### src/rtl/instr_fetch_queue_if.sv
// Fetch-queue bus bundle: instruction-memory request/response, branch redirect,
// and the decoder-facing valid/ready instruction stream.
interface instr_fetch_queue_if #(
    parameter int XLEN = 32
);
    logic            imem_req;
    logic [XLEN-1:0] imem_addr;
    logic [XLEN-1:0] imem_rdata;
    logic            redirect_valid;
    logic [XLEN-1:0] redirect_pc;
    logic            instr_valid;
    logic            instr_ready;
    logic [XLEN-1:0] instr;
    logic [XLEN-1:0] instr_pc;
    logic [6:0]      opcode;
    logic            instr_illegal;

    // master is the fetch queue itself; slave is the memory/decoder/branch side
    modport master (
        output imem_req, imem_addr, instr_valid, instr, instr_pc, opcode, instr_illegal,
        input  imem_rdata, redirect_valid, redirect_pc, instr_ready
    );

    modport slave (
        input  imem_req, imem_addr, instr_valid, instr, instr_pc, opcode, instr_illegal,
        output imem_rdata, redirect_valid, redirect_pc, instr_ready
    );
endinterface

### src/rtl/instr_fetch_queue.sv
// Sequential instruction fetcher with a credit-limited FIFO and redirect flush.
// Optional macro ILLEGAL_OPCODE_CHECK_EN enables the head-opcode legality flag.
module instr_fetch_queue #(
    parameter int              XLEN     = 32,
    parameter int              DEPTH    = 4,
    parameter logic [XLEN-1:0] RESET_PC = '0
) (
    input  logic                clk,
    input  logic                rst,
    instr_fetch_queue_if.master bus
);
    localparam int              PW      = $clog2(DEPTH);
    localparam int              CW      = PW + 1;
    localparam logic [CW:0]     DEPTH_W = (CW+1)'(DEPTH);

    logic [XLEN-1:0] pc;
    logic [XLEN-1:0] inflight_pc;
    logic            inflight;
    logic [PW-1:0]   wr_ptr;
    logic [PW-1:0]   rd_ptr;
    logic [CW-1:0]   count;
    logic [XLEN-1:0] fifo_instr [DEPTH];
    logic [XLEN-1:0] fifo_pc    [DEPTH];

    logic [CW:0]     used;
    logic            req;
    logic            push;
    logic            pop;
    logic            head_valid;
    logic [XLEN-1:0] head_instr;
    logic            unused_redirect_lo;

    // Credits count the outstanding response so the FIFO can never overflow
    assign head_valid = (count != '0);
    assign used       = {1'b0, count} + {{CW{1'b0}}, inflight};
    assign req        = !rst && !bus.redirect_valid && (used < DEPTH_W);
    assign pop        = head_valid && bus.instr_ready;
    assign push       = inflight && !bus.redirect_valid;
    assign unused_redirect_lo = ^bus.redirect_pc[1:0];

    always_ff @(posedge clk or posedge rst) begin
        if (rst) begin
            pc          <= RESET_PC;
            inflight    <= 1'b0;
            inflight_pc <= '0;
            wr_ptr      <= '0;
            rd_ptr      <= '0;
            count       <= '0;
        end else begin
            inflight <= req;
            if (req) begin
                pc          <= pc + XLEN'(4);
                inflight_pc <= pc;
            end
            // A redirect drops every buffered entry; a same-cycle pop was already taken
            if (bus.redirect_valid) begin
                pc     <= {bus.redirect_pc[XLEN-1:2], 2'b00};
                wr_ptr <= '0;
                rd_ptr <= '0;
                count  <= '0;
            end else begin
                if (push) wr_ptr <= wr_ptr + PW'(1);
                if (pop)  rd_ptr <= rd_ptr + PW'(1);
                case ({push, pop})
                    2'b10:   count <= count + CW'(1);
                    2'b01:   count <= count - CW'(1);
                    default: count <= count;
                endcase
            end
        end
    end

    always_ff @(posedge clk) begin
        if (push) begin
            fifo_instr[wr_ptr] <= bus.imem_rdata;
            fifo_pc[wr_ptr]    <= inflight_pc;
        end
    end

    assign head_instr    = head_valid ? fifo_instr[rd_ptr] : '0;
    assign bus.imem_req  = req;
    assign bus.imem_addr = pc;
    assign bus.instr_valid = head_valid;
    assign bus.instr     = head_instr;
    assign bus.instr_pc  = head_valid ? fifo_pc[rd_ptr] : '0;
    assign bus.opcode    = head_instr[6:0];

`ifdef ILLEGAL_OPCODE_CHECK_EN
    logic legal;

    // R, I-ALU, load, store and branch are the only opcodes the decoder handles
    always_comb begin
        legal = 1'b0;
        case (head_instr[6:0])
            7'b0110011, 7'b0010011, 7'b0000011, 7'b0100011, 7'b1100011: legal = 1'b1;
            default: legal = 1'b0;
        endcase
    end

    assign bus.instr_illegal = head_valid && !legal;
`else
    assign bus.instr_illegal = 1'b0;
`endif
endmodule
### src/flat_wrapper.sv
// flat-port wrapper written by rule: the top's interface ports become plain ports
module instr_fetch_queue_flat 
#(
    parameter int              XLEN     = 32,
    parameter int              DEPTH    = 4,
    parameter logic [XLEN-1:0] RESET_PC = '0
)
  (clk, rst, bus_imem_req, bus_imem_addr, bus_instr_valid, bus_instr, bus_instr_pc, bus_opcode, bus_instr_illegal, bus_imem_rdata, bus_redirect_valid, bus_redirect_pc, bus_instr_ready);
  instr_fetch_queue_if #(.XLEN(XLEN)) bus_i ();
  input  logic clk;
  input  logic rst;
  output wire logic [$bits(bus_i.imem_req)-1:0] bus_imem_req;
  output wire logic [$bits(bus_i.imem_addr)-1:0] bus_imem_addr;
  output wire logic [$bits(bus_i.instr_valid)-1:0] bus_instr_valid;
  output wire logic [$bits(bus_i.instr)-1:0] bus_instr;
  output wire logic [$bits(bus_i.instr_pc)-1:0] bus_instr_pc;
  output wire logic [$bits(bus_i.opcode)-1:0] bus_opcode;
  output wire logic [$bits(bus_i.instr_illegal)-1:0] bus_instr_illegal;
  input wire logic [$bits(bus_i.imem_rdata)-1:0] bus_imem_rdata;
  input wire logic [$bits(bus_i.redirect_valid)-1:0] bus_redirect_valid;
  input wire logic [$bits(bus_i.redirect_pc)-1:0] bus_redirect_pc;
  input wire logic [$bits(bus_i.instr_ready)-1:0] bus_instr_ready;
  assign bus_imem_req = bus_i.imem_req;
  assign bus_imem_addr = bus_i.imem_addr;
  assign bus_instr_valid = bus_i.instr_valid;
  assign bus_instr = bus_i.instr;
  assign bus_instr_pc = bus_i.instr_pc;
  assign bus_opcode = bus_i.opcode;
  assign bus_instr_illegal = bus_i.instr_illegal;
  assign bus_i.imem_rdata = bus_imem_rdata;
  assign bus_i.redirect_valid = bus_redirect_valid;
  assign bus_i.redirect_pc = bus_redirect_pc;
  assign bus_i.instr_ready = bus_instr_ready;
  instr_fetch_queue #(.XLEN(XLEN), .DEPTH(DEPTH), .RESET_PC(RESET_PC)) u_core (.clk(clk), .rst(rst), .bus(bus_i));
endmodule
### config.mk
export PLATFORM = asap7
export DESIGN_NAME = instr_fetch_queue_flat
export DESIGN_NICKNAME = d
export VERILOG_FILES = /design/src/rtl/instr_fetch_queue_if.sv /design/src/rtl/instr_fetch_queue.sv /design/src/flat_wrapper.sv
export SDC_FILE = /design/constraint.sdc
export NUM_CORES = 1
export LEC_CHECK = 0
export BUFFER_PORTS_ARGS = -buffer_cell BUFx3_ASAP7_75t_R
export CAP_MARGIN = 20
export CELL_PAD_IN_SITES_DETAIL_PLACEMENT = 1
export CELL_PAD_IN_SITES_GLOBAL_PLACEMENT = 2
export CORE_MARGIN = 1
export CORE_UTILIZATION = 44
export CORNER = BC
export CTS_BUF_LIST = BUFx8_ASAP7_75t_R
export CTS_CLUSTER_SIZE = 8
export DETAILED_ROUTE_END_ITERATION = 12
export PLACE_DENSITY = 0.91
export SYNTH_ARGS = -nofsm -noshare
export SYNTH_HDL_FRONTEND = slang
export SYNTH_SLANG_ARGS = --single-unit
### constraint.sdc
# times in ps, capacitances in fF
create_clock -name clk -period 320 [get_ports clk]
set_input_delay 32 -clock clk [delete_from_list [all_inputs] [get_ports clk]]
set_output_delay 32 -clock clk [all_outputs]
set_load 2 [all_outputs]
Word-level counts from Yosys, hierarchy flattened --
Memories as Yosys holds them, arrays and structs flattened. Cells that the tools add are included.
Word-level totals: bits in registers 72, bits in writable memories 256, input port bits 68, output and inout port bits 106, logic and storage cells 40, memories 2
Operators by class: add/sub/neg operators 6, order comparisons 1, equality and inequality tests 2, muxes and demuxes 12, reductions and logical operators 11
Memory list:
- u_core.fifo_instr | words 4, width 32, read ports 1, clocked after memory_dff 0, wr ports 1, line instr_fetch_queue.sv:22 | logic [XLEN-1:0] fifo_instr [DEPTH];
- u_core.fifo_pc | words 4, width 32, read ports 1, clocked after memory_dff 0, wr ports 1, line instr_fetch_queue.sv:23 | logic [XLEN-1:0] fifo_pc [DEPTH];
Operators by type and width (count):
- 32-bit 2-to-1 mux | 4
- 32-bit by 3-bit adder with 32-bit output, second input constant | 1
- 2-bit 2-to-1 mux | 4
- 3-bit case mux with 2 select lines | 1
- 2-bit nonzero test | 3
- 3-bit nonzero test | 2
- 2-bit by 1-bit adder with 2-bit output, second input constant | 2
- 3-bit by 1-bit adder with 4-bit output | 1
- 1-bit logical AND | 4
- 4-bit by 3-bit less-than comparator with 1-bit output, second input constant | 1
- 3-bit by 1-bit adder with 3-bit output, second input constant | 1
- 3-bit 2-to-1 mux | 1
- 3-bit by 1-bit subtractor with 3-bit output, second input constant | 1
- 2-bit by 1-bit equality test with 1-bit output, second input constant | 1
- 2-bit equality test, second input constant | 1
- 1-bit logical NOT | 2
- 1-bit 2-to-1 mux | 2

Longest topological paths before layout --
Gate-level depths: netlist (run 1).
word-level depth 5, gate-level depth with buffers 9, gate-level depth less buffers 5

Least setup slack after synthesis (run 1) --
No wires, ideal clock.
kind flip-flop to output port, start reg u_core.rd_ptr[1], end out bus_opcode[0], arrival time 173.8 ps, slack 114.2 ps, cell stages (with the launch flop) 8, buffers on the path 4, cells stage by stage DFFASRHQNx1 -> BUFx2 -> BUFx2 -> BUFx2 -> NAND2x1 -> OA211x2 -> OA21x2 -> BUFx2
Between the ends: cells in the longest elaborated chain, start to end 2
RTL lines:
- start: declaration | line instr_fetch_queue.sv:20 | logic [PW-1:0] rd_ptr;
- start signal: assignment | line instr_fetch_queue.sv:63 | if (pop) rd_ptr <= rd_ptr + PW'(1);
- memory read 4 x 32 bit
- 32-bit 2-to-1 mux | line instr_fetch_queue.sv:80 | assign head_instr = head_valid ? fifo_instr[rd_ptr] : '0;
- end: declaration | line flat_wrapper.sv:17 | output wire logic [$bits(bus_i.opcode)-1:0] bus_opcode;
No other way between the ends.

Worst setup path after layout (run 1) --
start reg u_core.count[0], end out bus_imem_req
Between the ends: cells in the longest elaborated chain, start to end 3
RTL lines:
- start: declaration | line instr_fetch_queue.sv:21 | logic [CW-1:0] count;
- start signal: assignment | line instr_fetch_queue.sv:65 | 2'b10: count <= count + CW'(1);
- start signal: assignment | line instr_fetch_queue.sv:66 | 2'b01: count <= count - CW'(1);
- start signal: assignment | line instr_fetch_queue.sv:67 | default: count <= count;
- 3-bit by 1-bit adder with 4-bit output | line instr_fetch_queue.sv:35 | assign used = {1'b0, count} + {{CW{1'b0}}, inflight};
- 4-bit by 3-bit less-than comparator with 1-bit output | line instr_fetch_queue.sv:36 | assign req = !rst && !bus.redirect_valid && (used < DEPTH_W);
- 1-bit logical AND | line instr_fetch_queue.sv:36
- end: declaration | line flat_wrapper.sv:12 | output wire logic [$bits(bus_i.imem_req)-1:0] bus_imem_req;
No other way between the ends.

==> results of run 1 <==
-- metrics by stage --
step / util [%] / total power, µW / hold slack, ps / instances
after CTS: 50.7 / 4530 / 0.0286 / 2159
after floorplan: - / 3070 / 35.5 / 1764
after global routing: 50.7 / 4650 / 0.418 / 2161
final: 50.7 / 4500 / 4.50 / 2161
after global placement: 47.3 / 3300 / 36.1 / 1986
after detailed placement: 47.3 / 3320 / 36.5 / 1986
-- final cells by class --
cell class / instances / area share, %
Clock buffer: 46 / 3.15
Clock inverter: 13 / 0.251
Multi-Input combinational cell: 1063 / 41.8
Tap cell: 166 / 1.90
Tie cell: 73 / 1.25
Timing Repair Buffer: 315 / 10.3
Inverter: 169 / 2.91
Sequential cell: 316 / 38.4
-- power by group through the flow --
stage / Clock, µW / Combinational, µW / Sequential (µW)
floorplan: 0 / 906 / 2160
global placement: 0 / 1110 / 2190
detailed placement: 0 / 1120 / 2200
CTS: 1210 / 1160 / 2160
global route: 1260 / 1220 / 2180
finish: 1190 / 1150 / 2160
-- metal layers --
metal  wire (µm)  vias up  GRT usage [%]  part of all wire [%]
M1             -     6155              -                     -
M2          2030     8987           22.7                    40
M3          2580      663           21.6                    51
M4           371      134           2.50                   7.3
M5           120        0           2.25                   2.4
M6             0        0              0                     0
M7             0        -              0                     0
-- sequential cells by signal, summed over array words and instances (netlist names) --
| signal | cells |
|---|---|
| u_core.inflight | 1 |
| u_core.wr_ptr | 2 |
| u_core.rd_ptr | 2 |
| u_core.fifo_pc | 120 |
| u_core.inflight_pc | 30 |
| u_core.fifo_instr | 128 |
| u_core.bus.imem_addr | 30 |
| u_core.count | 3 |
-- final timing paths --
path | to | slack (ps) | depth (start not counted)
max | bus_imem_req | 10 | 4
min | u_core.bus.imem_addr[26]$_DFFE_PP0P_ | 5 | 3
max reg2reg | u_core.bus.imem_addr[24]$_DFFE_PP0P_ | 69 | 5
min reg2reg | u_core.fifo_pc[1][18]$_DFFE_PP_ | 37 | 1
max in group asynchronous | u_core.bus.imem_addr[21]$_DFFE_PP0P_ | 245 | 2
min in group asynchronous | u_core.bus.imem_addr[20]$_DFFE_PP0P_ | 10 | 2
-- synthesized netlist by cell type, types with 5 or more instances --
master | count | area [µm²]
AND2x2 | 137 | 12.0
AND3x1 | 7 | 0.612
AND4x1 | 14 | 1.43
AND5x1 | 8 | 0.933
AO21x1 | 148 | 12.9
AO222x2 | 5 | 0.875
AO22x1 | 14 | 1.84
AO32x1 | 5 | 0.583
AOI21x1 | 71 | 8.28
BUFx2 | 130 | 9.48
BUFx3 | 5 | 0.437
DFFASRHQNx1 | 68 | 25.8
DFFHQNx1 | 248 | 72.3
INVx1 | 168 | 7.35
NAND2x1 | 207 | 18.1
NOR2x1 | 80 | 7.00
NOR3x1 | 7 | 1.12
OA211x2 | 132 | 15.4
OA21x2 | 143 | 14.6
OR2x2 | 6 | 0.525
OR3x1 | 24 | 2.10
OR3x2 | 5 | 0.510
OR4x1 | 18 | 1.84
OR5x1 | 5 | 0.583
-- critical path, delay by kind of cell, from the launching register on --
kind / cells / cell delay (ps)
DFF: 1 / 72
and+or+nand+nor: 2 / 64
buffers and inverters: 2 / 61
-- what timing repair did --
| action | 4_1_cts | 5_1_grt |
|---|---|---|
| endpoints found under the hold margin | 158 | 1 |
| resized for setup | 0 | 0 |
| setup buffers | 0 | 1 |
| setup endpoints to repair | 0 | 1 |
| hold buffers | 114 | 1 |
-- cell usage in the layout, fill, tap and decap left out, drive strengths merged --
cell / count
OR4: 18
AO31: 4
AOI211: 1
XNOR2: 4
OR3: 29
NAND3: 1
TIELO: 5
OA211: 132
OA31: 4
AO211: 3
TIEHI: 68
AO222: 5
AO21: 148
OAI21: 1
BUF: 361
NOR2: 80
AND5: 8
AO22: 14
AO32: 5
AO221: 5
OR5: 5
AOI21: 71
DFFHQN: 248
DFFASRHQN: 68
AND2: 138
OR2: 6
AND4: 14
OA21: 143
AND3: 7
NAND2: 207
INV: 182
XOR2: 2
NOR3: 8
-- cells by family after synthesis --
group           share of synthesized area (%)
xor+xnor                                0.437
simple gates                             21.2
buf+inv                                  8.43
flops                                    43.9
other cells                            0.0392
compound gates                           26.0
==> run metrics, run 1 <==
outcome finished, final reports clean; CTS tree built; Critical Path Fanout Max 48; Worst EP required 288 ps; min Tclk post-route 310 ps; aggregate routed wire length 5.10 mm; Worst Clk Skew 5.63 ps; Hold Vio Cnt, Final 0; Area growth syn-to-layout 14.2%; Port-buffer cells 166; register area 98.1 µm²; measured slew at the worst slew-check pin 254 ps; Worst-Skew Late Latency 65 ps; DRC viols 0; Fill cells 3390; flops & latches, synth 316; Worst path slowest cell DFFASRHQNx1; Final TNS setup 0 ps; Row Count 83; max_cap viols 0; worst min-delay path class input pin to flop; Die Area 602 µm²; FF-to-FF Start u_core.count[0]$_DFFE_PP0P_; first-pass GRT wire length 8.00 mm; final max-slew violation count 0; critical path class flop to primary output; DR WL/cell 2.36 µm; number of vias per cell 7.38; Clk pwr share 26.4%; final period utilization 96.9%; switching share of total power 28.3%; Pre-antenna DRT Iters 4; multi-input logic area 107 µm²; Ports 174; top_reg_cell synth DFFHQNx1; Die Height 24.5 µm; CP Launch Type flop; Max Freq 3230 MHz; Async SR Flop Fraction 21.5%; worst setup path startpoint u_core.count[0]$_DFFE_PP0P_; Combinational Power Share 25.6%; relative slew slack 20.8%; Flop pwr share 47.9%; total congestion overflow 0; Root Buffer BUFx8; Net Switching 1270 µW; CTS H-tree lvls 2; synth unique cells 43; synthesized cell area 223 µm²; CP Capture Type primary output; Clk pin slew, worst setup/hold paths 11 ps; pwr dens 17600 nW/µm²; Synthesis Warnings 1; Cell Area, Placed 238 µm²; Mapped Cells 1693; critical path cell sequence NOR3x2, OR4x2, INVx3, BUFx3; Final GP Congestion 0.540; die width 24.5 µm; Lkg Pwr 0.161 µW; Worst Setup Slack, final 10.1 ps; design area 255 µm²; number of DRC markers in iteration 0 309; Core ar. 503 µm²; DPL Wire Length 3.18 mm; starting density of the core 44.4%; Clock Path Buffers 3; register area share after synthesis 43.9%; maximum resistive drop on vdd 5.61 mV; layout net count 2051; # setup viols final 0; vias in the first global route 15557; RSZ-0062 raised after global routing no; hold_sp bus_redirect_pc[26]; Max stage delay on crit path 72 ps; largest net degree at the start of global routing 69; Place WS 62.8 ps; fraction of layout cells with a size suffix above 1 41.1%; Overall Global Routing Usage 10.1%; DR vias 15939; Sink Count 316; Syn Area/Cell 0.132 µm²; Inserted Clock Buffers 45; diodes inserted 0; Worst Path Arrival 278 ps; cell-internal power 3230 µW; number of antenna-violating nets in the routed design 0
No activity file was read; power rests on OpenSTA's default activity.
==> inputs of run 2 (changes only) <==
clock period = 360 ps   (was 320 ps; I/O delays follow)
==> run 2 against run 1 <==
  * Clock power fell by 10%
  * Via count shrank 1.3%
  * Sequential share of layout area grew 0.13 points
  * Combinational power is 11% lower
  * Largest cell class unchanged
  * Die area unchanged
  * Sequential power is 11% lower
  * Hold slack improved by 0.71 ps
  * Setup slack improved by 7.8 ps
  * Count of clock-buffer cells in the layout grew 1
==> run metrics, run 2 (same netlist as run 1, synthesis figures left out) <==
Place WS 98.8 ps (was 62.8 ps); Die Area 602 µm² (unchanged); most flop-heavy register u_core.fifo_instr (unchanged); Root Buffer BUFx8 (unchanged); cell-internal power 2880 µW (was 3230 µW); M3 WL 2.49 mm (was 2.58 mm); Worst-Skew Late Latency 65 ps (about the same); Clk pwr share 26.7% (was 26.4%); DR WL/cell 2.34 µm (was 2.36 µm); CP Launch Type flop (unchanged); FF-to-FF Start u_core.inflight$_DFF_PP0_ (was u_core.count[0]$_DFFE_PP0P_); Final GP Congestion 0.538 (was 0.540); DR vias 15728 (was 15939); number of antenna-violating nets in the routed design 0 (unchanged); Worst EP required 324 ps (was 288 ps); measured slew at the worst slew-check pin 236 ps (was 254 ps); worst reg-to-reg path cell count 5 (unchanged); outcome finished, final reports clean (unchanged); vias in the first global route 15227 (was 15557); max_cap viols 0 (unchanged); final cell count without fillers 2143 (was 2161); placed cell count 1983 (was 1986); WL M4 340 µm (was 371 µm); Inserted Clock Buffers 45 (unchanged); CTS H-tree lvls 2 (unchanged); RSZ-0062 raised after global routing no (unchanged); worst min-delay path class input pin to flop (unchanged); final max-slew violation count 0 (unchanged); Critical Path Fanout Max 84 (was 48); Lkg Pwr 0.161 µW (about the same); most common cell after layout, fill and taps aside DFFHQNx1 (unchanged); Clk pin slew, worst setup/hold paths 11 ps (about the same); Worst path slowest cell DFFASRHQNx1 (unchanged); relative slew slack 26.1% (was 20.8%); Area growth syn-to-layout 13.8% (was 14.2%); Hold Vio Cnt, Final 0 (unchanged); # setup viols final 0 (unchanged); worst setup path startpoint u_core.rd_ptr[1]$_DFFE_PP0P_ (was u_core.count[0]$_DFFE_PP0P_); CTS tree built (unchanged); Worst R2R Setup Slack 99 ps (was 69 ps); largest net degree at the start of global routing 85 (was 69); Core ar. 503 µm² (unchanged); layout net count 2031 (was 2051); critical path class flop to primary output (unchanged); worst setup path endpoint bus_instr[6] (was bus_imem_req); starting density of the core 44.4% (unchanged); DPL Wire Length 3.20 mm (was 3.18 mm); R2R Path End u_core.fifo_pc[2][24]$_DFFE_PP_ (was u_core.bus.imem_addr[24]$_DFFE_PP0P_); DRC viols 0 (unchanged); Overall Global Routing Usage 9.97% (was 10.1%); die width 24.5 µm (unchanged); Worst Path Arrival 306 ps (was 278 ps); Net Switching 1130 µW (was 1270 µW); final period utilization 95.0%; Finished Core Util 50.5% (was 50.7%); Combinational Power Share 25.5% (was 25.6%); maximum resistive drop on vdd 4.92 mV (was 5.61 mV); CP Capture Type primary output (unchanged); Port-buffer cells 166 (unchanged); min Tclk post-route 342 ps; Sink Count 316 (unchanged); switching share of total power 28.2% (was 28.3%); Row Count 83 (unchanged); number of vias per cell 7.34 (was 7.38); aggregate routed wire length 5.02 mm (was 5.10 mm); Pre-antenna DRT Iters 4 (unchanged); Die Height 24.5 µm (unchanged); Max Freq 2920 MHz; Largest regs u_core.fifo_instr (128), u_core.fifo_pc (120) (unchanged); Worst Setup Slack, final 17.9 ps (was 10.1 ps); Clock Path Buffers 3 (unchanged); first-pass GRT wire length 7.91 mm (was 8.00 mm); # hold bufs at CTS 98 (was 114); total congestion overflow 0 (unchanged); highest metal used M5 (unchanged); number of DRC markers in iteration 0 376 (was 309); diodes inserted 0 (unchanged); Worst Clk Skew 4.12 ps (was 5.63 ps); post-cts resize count 0 (unchanged); pwr dens 15800 nW/µm² (was 17600 nW/µm²); fraction of layout cells with a size suffix above 1 40.4% (was 41.1%); Ports 174 (unchanged); total power 4010 µW (was 4500 µW); critical path cell sequence BUFx6f, NAND2x1, OA211x2, OA21x2, BUFx3 (was NOR3x2, OR4x2, INVx3, BUFx3); Final TNS setup 0 ps (unchanged); Flop pwr share 47.9% (about the same); number of setup buffers added after CTS 0 (unchanged); M2 wire length 2.07 mm (was 2.03 mm); max reg flops 128 (unchanged); Max stage delay on crit path 54 ps (was 72 ps); most frequent cells in the layout DFFHQNx1 (248), NAND2x1 (207), INVx1 (180), BUFx3 (180), AO21x1 (148) (was DFFHQNx1 (248), NAND2x1 (207), BUFx3 (192))
## run 2: cell types whose count changed in the layout (fill, tap and decap cells not counted), sizes merged
cell	previous run	this run
BUF	361	342
INV	182	183
## run 2: how the worst min path moves through the flow
stage / start / endpoint / slack (ps) / depth (start not counted)
4_1_cts: bus_redirect_pc[22] / u_core.bus.imem_addr[22]$_DFFE_PP0P_ / 0.01 / 3
3_3_place_gp: u_core.fifo_pc[1][8]$_DFFE_PP_ / u_core.fifo_pc[1][8]$_DFFE_PP_ / 36 / 1
5_1_grt: bus_redirect_pc[28] / u_core.bus.imem_addr[28]$_DFFE_PP0P_ / 1 / 3
2_1_floorplan: u_core.fifo_pc[0][10]$_DFFE_PP_ / u_core.fifo_pc[0][10]$_DFFE_PP_ / 35 / 1
6_report: bus_redirect_pc[30] / u_core.bus.imem_addr[30]$_DFFE_PP0P_ / 5 / 4
3_5_place_dp: u_core.fifo_pc[1][20]$_DFFE_PP_ / u_core.fifo_pc[1][20]$_DFFE_PP_ / 37 / 1
## run 2: critical path, delay by kind of cell (launching register included)
kind | cells | cell delay (ps)
buf+inv | 2 | 42
simple gates | 1 | 35
flops | 1 | 54
compound gates | 2 | 43
## run 2: power by group through the flow
| stage | Clock [µW] | Sequential [µW] | Combinational (µW) |
|---|---|---|---|
| 6_report | 1070 | 1920 | 1020 |
| 5_1_grt | 1130 | 1930 | 1070 |
| 4_1_cts | 1080 | 1920 | 1030 |
| 3_5_place_dp | 0 | 1950 | 1000 |
| 3_3_place_gp | 0 | 1950 | 987 |
| 2_1_floorplan | 0 | 1920 | 805 |
## run 2: cell type report
class / instances / area, µm²
fill: 3362 / 249
multi-input combinational: 1063 / 107
sequential: 316 / 98.1
timing repair buffer: 295 / 25.3
clock buffer: 47 / 8.22
inverter: 169 / 7.44
tap: 166 / 4.84
tie: 73 / 3.19
clock inverter: 14 / 0.642
## run 2: per-layer routing
metal / vias to the layer above / track usage, %
M5: 0 / 1.98
M4: 126 / 2.62
M1: 6118 / -
M7: - / 0
M6: 0 / 0
M3: 642 / 20.6
M2: 8842 / 23.3
## run 2: metrics by stage
stage	area [µm²]	hold WS, ps
finish	254	5.21
global route	254	0.986
global placement	238	36.1
detailed placement	238	36.5
floorplan	227	35.5
CTS	254	0.0106
==> inputs of run 3 (changes only) <==
CTS_CLUSTER_SIZE = unset   (was 8)
clock period = 404 ps   (was 360 ps; I/O delays follow)
==> run 3 against run 2 <==
  * Hold slack got worse by 1.4 ps
  * Count of clock-buffer cells in the layout increased by 6
  * Via count down 1.5%
  * Sequential power decreased by 11%
  * Register-to-register slack improved by 26 ps
  * Critical path depth unchanged
  * Clock power is essentially flat
  * Global-route usage shrank 0.25 points
  * Final cell count fell by 1.5%
  * Core utilization is 0.48 points lower
==> run metrics, run 3 (same netlist as run 1, synthesis figures left out) <==
M2 wire length 1.98 mm (was 2.07 mm); largest net degree at the start of global routing 108 (was 85); aggregate routed wire length 4.92 mm (was 5.02 mm); Worst Setup Slack, final 38.5 ps (was 17.9 ps); Worst Clk Skew 3.61 ps (was 4.12 ps); Largest regs u_core.fifo_instr (128), u_core.fifo_pc (120) (unchanged); total power 3650 µW (was 4010 µW); layout net count 1982 (was 2031); maximum resistive drop on vdd 4.21 mV (was 4.92 mV); Die Height 24.5 µm (unchanged); M3 WL 2.45 mm (was 2.49 mm); Overall Global Routing Usage 9.72% (was 9.97%); Root Buffer BUFx8 (unchanged); number of DRC markers in iteration 0 305 (was 376); Pre-antenna DRT Iters 4 (unchanged); Port-buffer cells 166 (unchanged); CTS tree built (unchanged); CP Capture Type primary output (unchanged); WL M4 363 µm (was 340 µm); total congestion overflow 0 (unchanged); post-cts resize count 0 (unchanged); worst reg-to-reg path cell count 5 (unchanged); Die Area 602 µm² (unchanged); RSZ-0062 raised after global routing no (unchanged); final max-slew violation count 0 (unchanged); Final TNS setup 0 ps (unchanged); measured slew at the worst slew-check pin 276 ps (was 236 ps); max reg flops 128 (unchanged); vias in the first global route 14970 (was 15227); Final GP Congestion 0.535 (was 0.538); number of vias per cell 7.34 (about the same); CTS H-tree lvls 2 (unchanged); Cell Area, Placed 237 µm² (was 238 µm²); Inserted Clock Buffers 39 (was 45); Place WS 127 ps (was 98.8 ps); hold depth 3 (was 4); number of antenna-violating nets in the routed design 0 (unchanged); DPL Wire Length 3.09 mm (was 3.20 mm); final period utilization 90.5%; DR WL/cell 2.33 µm (was 2.34 µm); max_cap viols 0 (unchanged); Worst-Skew Late Latency 63 ps (was 65 ps); Row Count 83 (unchanged); Worst EP required 364 ps (was 324 ps); Hold Vio Cnt, Final 0 (unchanged); fraction of layout cells with a size suffix above 1 39.4% (was 40.4%); diodes inserted 0 (unchanged); outcome finished, final reports clean (unchanged); design area 252 µm² (was 254 µm²); critical path class flop to primary output (unchanged); Sink Count 316 (unchanged); min Tclk post-route 366 ps; Finished Core Util 50.0% (was 50.5%); Clk pin slew, worst setup/hold paths 13 ps (was 11 ps); Fill cells 3311 (was 3362); pwr dens 14500 nW/µm² (was 15800 nW/µm²); Area growth syn-to-layout 12.8% (was 13.8%); Worst Path Arrival 325 ps (was 306 ps); number of setup buffers added after CTS 0 (unchanged); Ports 174 (unchanged); worst min-delay path class input pin to flop (unchanged); Clock Path Buffers 3 (unchanged); # setup viols final 0 (unchanged); Max Freq 2740 MHz; Critical Path Fanout Max 107 (was 84); most frequent cells in the layout DFFHQNx1 (248), NAND2x1 (207), BUFx3 (181) (was DFFHQNx1 (248), NAND2x1 (207), INVx1 (180), BUFx3 (180), AO21x1 (148)); first-pass GRT wire length 7.72 mm (was 7.91 mm); starting density of the core 44.4% (unchanged); DR vias 15488 (was 15728); most common cell after layout, fill and taps aside DFFHQNx1 (unchanged); CP Launch Type flop (unchanged); most flop-heavy register u_core.fifo_instr (unchanged); die width 24.5 µm (unchanged); Core ar. 503 µm² (unchanged); relative slew slack 13.6% (was 26.1%); DRC viols 0 (unchanged); Lkg Pwr 0.159 µW (was 0.161 µW)
==> run 3: changes by cell type in the layout (fill, tap and decap cells not counted) <==
cell / change
INVx2: +3
BUFx8: +6
BUFx6f: -8
INVx3: +1
BUFx2: -36
BUFx3: +1
==> run 3: what timing repair did <==
action	in CTS	in global routing
hold buffers	57	6
setup endpoints to repair	0	0
endpoints found under the hold margin	122	9
==> run 3: cell type report <==
cell class / count / area, µm² / area share, %
Tap cell: 166 / 4.84 / 1.92
Inverter: 169 / 7.44 / 2.95
Timing Repair Buffer: 252 / 21.6 / 8.57
Clock inverter: 18 / 0.889 / 0.353
Multi-Input combinational cell: 1063 / 107 / 42.3
Tie cell: 73 / 3.19 / 1.27
Clock buffer: 53 / 9.27 / 3.68
Sequential cell: 316 / 98.1 / 38.9
==> run 3: power breakdown <==
part,switching [µW],internal (µW)
registers,201,1510
logic,379,524
clock network,437,601
==> run 3: per-layer routing <==
metal,vias to the layer above,part of all wire (%),track usage (%)
M6,0,0,0
M7,-,0,0
M4,127,7.4,2.68
M1,6036,-,-
M2,8684,40,22.2
M3,641,50,20.4
M5,0,2.4,1.96
==> run 3: final timing paths <==
kind	start	endpoint	slack [ps]
max in group asynchronous	rst	u_core.inflight_pc[4]$_DFFE_PP0P_	330
min in group asynchronous	rst	u_core.bus.imem_addr[15]$_DFFE_PP0P_	31
max	u_core.rd_ptr[1]$_DFFE_PP0P_	bus_instr[1]	38
min reg2reg	u_core.fifo_pc[0][26]$_DFFE_PP_	u_core.fifo_pc[0][26]$_DFFE_PP_	37
max reg2reg	u_core.inflight$_DFF_PP0_	u_core.bus.imem_addr[28]$_DFFE_PP0P_	125
min	bus_redirect_pc[16]	u_core.bus.imem_addr[16]$_DFFE_PP0P_	4
==> run 3: worst max-delay path, stage by stage (launching register included) <==
cell	delay (ps)
DFFASRHQNx1	52
BUFx6f	28
NAND2x1	40
OA211x2	25
OA21x2	19
BUFx3	14
==> run 3: stage by stage <==
step	cells	hold slack, ps
floorplan	1764	35.5
global placement	1976	36.1
detailed placement	1976	36.5
CTS	2104	0.192
global route	2110	0.0369
finish	2110	3.77
